<file path="src/rtl/io_port_ctrl_pkg.sv">
// Shared types and default widths for the character I/O port controller.
package io_port_ctrl_pkg;

  localparam int WORD_W = 18;
  localparam int CHAR_W = 8;

  typedef enum logic {
    IDLE = 1'b0,
    SEND = 1'b1
  } out_state_e;

endpackage

</file>
<file path="src/rtl/io_out_fifo.sv">
// Synchronous FIFO buffering outgoing characters between OUTR writes and the device.
module io_out_fifo
  import io_port_ctrl_pkg::*;
#(
  parameter int W     = CHAR_W,
  parameter int DEPTH = 4
) (
  input  logic                     clk,
  input  logic                     rst,
  input  logic                     push_i,
  input  logic                     pop_i,
  input  logic [W-1:0]             wdata_i,
  output logic [W-1:0]             rdata_o,
  output logic                     full_o,
  output logic                     empty_o,
  output logic [$clog2(DEPTH):0]   count_o
);

  localparam int PTR_W = $clog2(DEPTH);
  localparam int CNT_W = PTR_W + 1;

  logic [W-1:0]     mem_q [DEPTH];
  logic [PTR_W-1:0] wr_ptr_q, rd_ptr_q;
  logic [CNT_W-1:0] count_q;
  logic             do_push, do_pop;

  assign full_o  = (count_q == CNT_W'(DEPTH));
  assign empty_o = (count_q == '0);
  assign count_o = count_q;
  assign rdata_o = mem_q[rd_ptr_q];

  // A push while full is dropped even if a pop frees a slot on the same edge.
  assign do_push = push_i & ~full_o;
  assign do_pop  = pop_i & ~empty_o;

  always_ff @(posedge clk or negedge rst) begin
    if (!rst) begin
      wr_ptr_q <= '0;
      rd_ptr_q <= '0;
      count_q  <= '0;
    end else begin
      if (do_push) wr_ptr_q <= wr_ptr_q + PTR_W'(1);
      if (do_pop)  rd_ptr_q <= rd_ptr_q + PTR_W'(1);
      case ({do_push, do_pop})
        2'b10:   count_q <= count_q + CNT_W'(1);
        2'b01:   count_q <= count_q - CNT_W'(1);
        default: count_q <= count_q;
      endcase
    end
  end

  always_ff @(posedge clk) begin
    if (do_push) mem_q[wr_ptr_q] <= wdata_i;
  end

endmodule

</file>
<file path="src/rtl/io_port_ctrl.sv">
// Character I/O front end: input holding register, buffered output serialiser, interrupt request.
// Define IO_PORT_IRQ_EN to generate irq from the flags; otherwise irq is tied low.
module io_port_ctrl
  import io_port_ctrl_pkg::*;
#(
  parameter int DATA_W    = WORD_W,
  parameter int DEV_W     = CHAR_W,
  parameter int OUT_DEPTH = 4
) (
  input  logic              clk,
  input  logic              rst,
  input  logic              inpr_read,
  output logic [DATA_W-1:0] inpr_data,
  output logic              flg_i,
  input  logic              outr_write,
  input  logic [DATA_W-1:0] outr_data,
  output logic              flg_o,
  input  logic              glob_ie,
  input  logic              en_i,
  input  logic              en_o,
  output logic              irq,
  input  logic              dev_in_valid,
  input  logic [DEV_W-1:0]  dev_in_data,
  output logic              dev_in_ready,
  output logic              dev_out_valid,
  output logic [DEV_W-1:0]  dev_out_data,
  input  logic              dev_out_ready
);

  logic [DATA_W-1:0] inpr_q;
  logic              flg_i_q;
  out_state_e        state_q, state_d;
  logic              out_valid_q, out_valid_d;
  logic [DEV_W-1:0]  out_data_q, out_data_d;
  logic              fifo_pop, fifo_full, fifo_empty;
  logic [DEV_W-1:0]  fifo_rdata;
  logic [$clog2(OUT_DEPTH):0] unused_fifo_count;
  logic              unused_outr_bits;

  assign unused_outr_bits = ^outr_data;

  assign inpr_data     = inpr_q;
  assign flg_i         = flg_i_q;
  assign dev_in_ready  = ~flg_i_q;
  assign flg_o         = ~fifo_full;
  assign dev_out_valid = out_valid_q;
  assign dev_out_data  = out_data_q;

  // Capture requires flg_i low and clearing requires it high, so they never collide.
  always_ff @(posedge clk or negedge rst) begin
    if (!rst) begin
      inpr_q  <= '0;
      flg_i_q <= 1'b0;
    end else if (dev_in_valid && !flg_i_q) begin
      inpr_q  <= DATA_W'(dev_in_data);
      flg_i_q <= 1'b1;
    end else if (inpr_read && flg_i_q) begin
      flg_i_q <= 1'b0;
    end
  end

  io_out_fifo #(
    .W     (DEV_W),
    .DEPTH (OUT_DEPTH)
  ) u_out_fifo (
    .clk     (clk),
    .rst     (rst),
    .push_i  (outr_write),
    .pop_i   (fifo_pop),
    .wdata_i (outr_data[DEV_W-1:0]),
    .rdata_o (fifo_rdata),
    .full_o  (fifo_full),
    .empty_o (fifo_empty),
    .count_o (unused_fifo_count)
  );

  always_ff @(posedge clk or negedge rst) begin
    if (!rst) begin
      state_q     <= IDLE;
      out_valid_q <= 1'b0;
      out_data_q  <= '0;
    end else begin
      state_q     <= state_d;
      out_valid_q <= out_valid_d;
      out_data_q  <= out_data_d;
    end
  end

  // The output register acts as one extra buffer slot; a handshake refills it on the same edge.
  always_comb begin
    state_d     = state_q;
    out_valid_d = out_valid_q;
    out_data_d  = out_data_q;
    fifo_pop    = 1'b0;
    case (state_q)
      IDLE: begin
        if (!fifo_empty) begin
          fifo_pop    = 1'b1;
          out_data_d  = fifo_rdata;
          out_valid_d = 1'b1;
          state_d     = SEND;
        end
      end
      SEND: begin
        if (dev_out_ready) begin
          if (!fifo_empty) begin
            fifo_pop   = 1'b1;
            out_data_d = fifo_rdata;
          end else begin
            out_valid_d = 1'b0;
            state_d     = IDLE;
          end
        end
      end
      default: begin
        state_d     = IDLE;
        out_valid_d = 1'b0;
      end
    endcase
  end

`ifdef IO_PORT_IRQ_EN
  logic irq_q;

  always_ff @(posedge clk or negedge rst) begin
    if (!rst) irq_q <= 1'b0;
    else      irq_q <= glob_ie & ((en_i & flg_i_q) | (en_o & ~fifo_full));
  end

  assign irq = irq_q;
`else
  logic unused_irq_inputs;

  assign unused_irq_inputs = glob_ie ^ en_i ^ en_o;
  assign irq               = 1'b0;
`endif

endmodule

</file>
<file path="config.mk">
export PLATFORM = asap7
export DESIGN_NAME = io_port_ctrl
export DESIGN_NICKNAME = d
export VERILOG_FILES = /design/src/rtl/io_port_ctrl_pkg.sv /design/src/rtl/io_out_fifo.sv /design/src/rtl/io_port_ctrl.sv
export SDC_FILE = /design/constraint.sdc
export NUM_CORES = 1
export LEC_CHECK = 0
export BUFFER_PORTS_ARGS = -buffer_cell BUFx4_ASAP7_75t_R
export CORE_ASPECT_RATIO = 0.75
export CORE_MARGIN = 3
export CORE_UTILIZATION = 50
export CORNER = BC
export DETAILED_ROUTE_END_ITERATION = 12
export PLACE_DENSITY = 0.75
export SETUP_SLACK_MARGIN = 5.0
export SYNTH_ARGS = -nofsm -noshare
export SYNTH_HDL_FRONTEND = slang
export SYNTH_HIERARCHICAL = 1
export SYNTH_MINIMUM_KEEP_SIZE = 0
export SYNTH_SLANG_ARGS = --single-unit
</file>
<file path="constraint.sdc">
# times in ps, capacitances in fF
create_clock -name clk -period 310 [get_ports clk]
set_clock_uncertainty 15 [all_clocks]
set_input_delay 15.5 -clock clk [delete_from_list [all_inputs] [get_ports clk]]
set_output_delay 15.5 -clock clk [all_outputs]
set_load 0.5 [all_outputs]
</file>
# Word-level counts from Yosys, hierarchy flattened
# Memories as Yosys holds them, arrays and structs flattened.
# Index checks and enable logic that the tools add are counted.
# totals
latch_bits,0
reg_bits,26
mem_bits_rw,32
mem_count,1
output_inout_bits,31
rom_bits,0
# mem_list
memory,depth,width,rd,rd_clocked_by_memory_dff,wr,line_no,source
u_out_fifo.mem_q,4,8,1,0,1,io_out_fifo.sv:22,logic [W-1:0] mem_q [DEPTH];
# classes
n_addsub,4
div_mod_pow,0
eq_ne,6
magnitude_cmp,0
n_reduce_logical,7
n_mux,17
bitwise,6
multipliers,0
shifts,0
# op_table
op,count
$mux 8,2
$pmux 8 s2,1
$mux 1,10
$pmux 1 s2,3
$pmux 3 s2,1
$add 2x1->2 const B,2
$ne 2x2->1 const B,2
$not 1->1,4
$reduce_bool 2->1,2
$add 3x1->3 const B,1
$eq 3x3->1 const B,1
$logic_not 3->1,1
$reduce_and 3->1,1
$sub 3x1->3 const B,1
$and 1x1->1,2
$eq 2x1->1 const B,1
$eq 2x2->1 const B,1
$logic_and 1x1->1,2
$ne 2x1->1 const B,1
$logic_not 1->1,1

# Depth between registers and ports, before layout
# depth
depth_word,7
mapped_depth,8

# Modules after synthesis
# The synthesis kept the hierarchy.
# modules_own_cells
mod,seq_area_each_um2,area_each_um2,instances,cells_each
io_out_fifo,11.985,28.402,1,214
io_port_ctrl,7.203,13.297,1,96

# Least setup slack after synthesis
# Ideal clock, no wire load.
# synth_path
path_type,reg2reg
from,reg u_out_fifo.count_q[2] (netlist: u_out_fifo/count_o[2])
to,reg u_out_fifo.count_q[2] (netlist: u_out_fifo/count_o[2])
path_slack_ps,87.3
arrival_ps,201.7
path_stages_with_launch,9
required_ps,289.1
path_buffers,2
cell_sequence,DFFASRHQNx1 > BUFx3 > AND3x1 > BUFx2 > NOR2x2 > INVx1 > NAND2x1 > OR4x1 > OA211x2
# synth_between
elab_chain_len,7
word_cells_on_any_way,15
# synth_lines
element,line_no,source
start: declaration,io_out_fifo.sv:24,logic [CNT_W-1:0] count_q;
start signal: assignment,io_out_fifo.sv:45,2'b10: count_q <= count_q + CNT_W'(1);
start signal: assignment,io_out_fifo.sv:46,2'b01: count_q <= count_q - CNT_W'(1);
start signal: assignment,io_out_fifo.sv:47,default: count_q <= count_q;
$logic_not 3->1 (*),io_out_fifo.sv:28,assign empty_o = (count_q == '0);
net fifo_empty,io_port_ctrl.sv:35,"logic fifo_pop, fifo_full, fifo_empty;"
$mux 1 (*),"io_port_ctrl.sv:97, io_port_ctrl.sv:106",
$mux 1,io_port_ctrl.sv:105,if (dev_out_ready) begin
$pmux 1 s2 (*),io_port_ctrl.sv:95,case (state_q)
net fifo_pop,io_port_ctrl.sv:35,
$and 1x1->1 (*),io_out_fifo.sv:34,assign do_pop = pop_i & ~empty_o;
$eq 2x1->1 / $eq 2x2->1 (equally long branches),io_out_fifo.sv:44,"case ({do_push, do_pop})"
$pmux 3 s2 / $reduce_bool 2->1 (equally long branches),n/a,
# The timed path passes the listed nets; every way through them passes the cells marked *.
# A chain may end at the register's enable or synchronous reset.

# Final worst setup path
# Ends and elaborated chain as after synthesis.

==> reports/qor.yml <==
synth_compound_area_share_pct: 20.7
dr.pass1.iters: 3
grt_max_degree: 35
finalCritPeriodShare_pct: 76.9
cts_tree: "done"
cts-root-buf: "BUFx2"
worstMarginPinSlew_ps: 108
syn_to_final_growth_pct: 27.2
setup.worst_path.class: "flip-flop to flip-flop"
antenna_left: 0
syn_area_um2: 41.7
cts_buffer_depth: 2
critPathRequiredTime_ps: 336
htree_levels: 3
slew_violations: 0
grt_use_total_pct: 4.59
hold_class: "primary input to flip-flop"
grt_pass1_wl_mm: 1.37
portBuffers: 41
cp_max_fo: 11
postPlaceCellArea_um2: 46.4
cts_setup_buffers: 0
viasPerCell: 6.01
wire_per_inst_um: 1.75
place_hpwl_um: 593
maxCapViolations: 0
via_count: 3013
die_y_um: 13.9
n_antenna_cell: 0
multi_input_area_um2: 17.6
drive_gt1_share_pct: 46.3
post_cts_resized: 0
seq_area_frac_synth_pct: 46.0
slew_headroom_pct: 66.1
powerDensity_nw_per_um2: 30300
finalWeightedCongestion: 0.550
fin_setup_tns_ps: 0
m2_length_um: 340
p_leak_uw: 0.0294
crit_path_end_kind: "flip-flop"
num_io_pins: 66
status: "complete, no violations"
fin_nets: 475
route.detailed.drc: 0
worstPathArrival_ps: 265
synth_cells: 310
first_iter_violations: 70
final_cell_area_um2: 53.1
synthAdderAreaFrac_pct: 0
start_kind: "flip-flop"
die_w_um: 16.5
numCtsBuffers: 9
row_count: 28
wirelength_um: 875
ctsHoldBuffers: 64
cts_sinks: 58
grt_overflow_total: 0
wl_m3_um: 390
period_minus_slack_ps: 238
fmax_mhz: 4200
rsz0062_at_grt: "no"
core-area_um2: 79.2
synth_cell_types: 33
clkTransAtPathRegs_ps: 20
synthXorXnorAreaFrac_pct: 1.92
die-area_um2: 230
start_util_pct: 52.7
setup_viol: 0
wl_m4_um: 86
ir_drop_mv: 11.1
regArea_um2: 19.2
synth_simple_gate_area_share_pct: 19.6
finalHoldViolations: 0
nFillCells: 402
clk_latency_ps: 45
ys_ff_latch: 58
synth_comb_area_leader: "compound AO/OA/AOI/OAI gates"
grt_pass1_vias: 2807
postSynthAreaPerCell_um2: 0.135
yosysWarningCount: 33
critical path, cell delays in order (launching register included):
cell and delay (ps):
DFFASRHQNx1 68, AND3x1 33, NOR2x2 21, INVx1 27, NAND2x1 16, OR4x1 27
OA211x2 26
metal layers:
layer | vias to the layer above | GRT usage (%) | share of wire (%)
M1 | 1214 | - | -
M2 | 1590 | 9.82 | 39
M3 | 170 | 8.32 | 45
M4 | 39 | 2.30 | 9.8
M5 | 0 | 2.05 | 6.6
M6 | 0 | 0 | 0
M7 | - | 0 | 0
cells in the mapped netlist (all sizes together):
master     instances  share of area [%]
NOR2              13                3.0
AND3              18                4.1
AO211              1               0.56
OR2                1               0.21
OR4                1               0.24
AND2               3               0.63
OA21              36                8.8
TIELO              1               0.10
OR3               11                2.6
AO21              31                6.5
OAI21              4                1.1
DFFASRHQN         26                 24
XOR2               1               0.38
DFFHQN            32                 22
XNOR2              4                1.5
INV               43                4.7
NAND2             38                8.4
OA211             12                3.4
AND4               2               0.49
TIEHI              2               0.21
BUF               29                6.8
AOI21              1               0.28
final timing paths:
kind,startpoint,to,slack [ps],cells past startpoint
min,outr_data[4],u_out_fifo/mem_q[0][4],3,4
min in group asynchronous,rst,inpr_data[2],4,4
max,u_out_fifo/count_o[2],u_out_fifo/count_o[2],72,6
max reg2reg,u_out_fifo/count_o[2],u_out_fifo/count_o[2],72,6
min reg2reg,u_out_fifo/mem_q[1][5],u_out_fifo/mem_q[1][5],24,1
max in group asynchronous,rst,u_out_fifo/count_o[2],253,4
cells in the final DEF (no fill, tap or decap), types with 2 or more instances in the layout:
master,netlist,routed
INVx3,1,2
NOR2x2,2,2
OAI21x1,4,4
TIEHIx1,2,26
NAND2x2,3,3
AND4x1,2,2
OA211x2,12,12
XNOR2x2,4,4
BUFx3,4,3
DFFASRHQNx1,26,26
TIELOx1,1,11
DFFHQNx1,32,32
NAND2x1,35,35
BUFx12,0,2
NOR2x1,11,11
OR3x1,3,3
AND2x2,3,3
INVx2,2,2
AO21x1,30,30
OA21x2,36,36
BUFx2,17,82
AND3x1,17,17
INVx1,40,40
OR3x2,8,8
BUFx4,0,41
power by group:
part / internal, uW / leakage (uW) / switching (uW)
clock network: 103 / 0.00111 / 100
logic: 461 / 0.0205 / 337
registers: 500 / 0.00785 / 104
flip-flops by register name, summed over array words and instances, names as in the netlist:
| register | flops |
|---|---|
| u_out_fifo/mem_q | 32 |
| flg_i | 1 |
| u_out_fifo/wr_ptr_q | 2 |
| state_q | 1 |
| dev_out_data | 8 |
| u_out_fifo/count_o | 3 |
| u_out_fifo/rd_ptr_q | 2 |
| inpr_data | 8 |
| dev_out_valid | 1 |
through the flow:
stage                     setup WS, ps  instances  hold WS, ps  util (%)  power [uW]
after floorplan                   87.3        344        -16.4         -        1270
after global placement            78.5        415         8.53      58.6        1360
after detailed placement          74.6        415         9.52      58.6        1370
after CTS                         73.2        495       0.0214      66.4        1610
after global routing              64.8        501       0.0806      67.0        1660
final                             71.7        501         3.20      67.0        1610
cell families (layout without fill, tap and decap cells):
| family | Yosys count | after routing |
|---|---|---|
| and+or+nand+nor | 87 | 87 |
| buffers and inverters | 72 | 173 |
| AOI/OAI and AO/OA | 85 | 85 |
| DFF | 58 | 58 |
| other | 3 | 37 |
| xor gates and xnor gates | 5 | 5 |
final cells by class:
class / count / area share (%)
clock buffer: 15 / 2.75
inverter: 43 / 3.65
tie: 37 / 3.05
sequential: 58 / 36.2
multi-input combinational: 177 / 33.2
tap: 56 / 3.08
timing repair buffer: 114 / 18.0
clock inverter: 1 / 0.137
No activity file was read; power rests on OpenSTA's default activity.
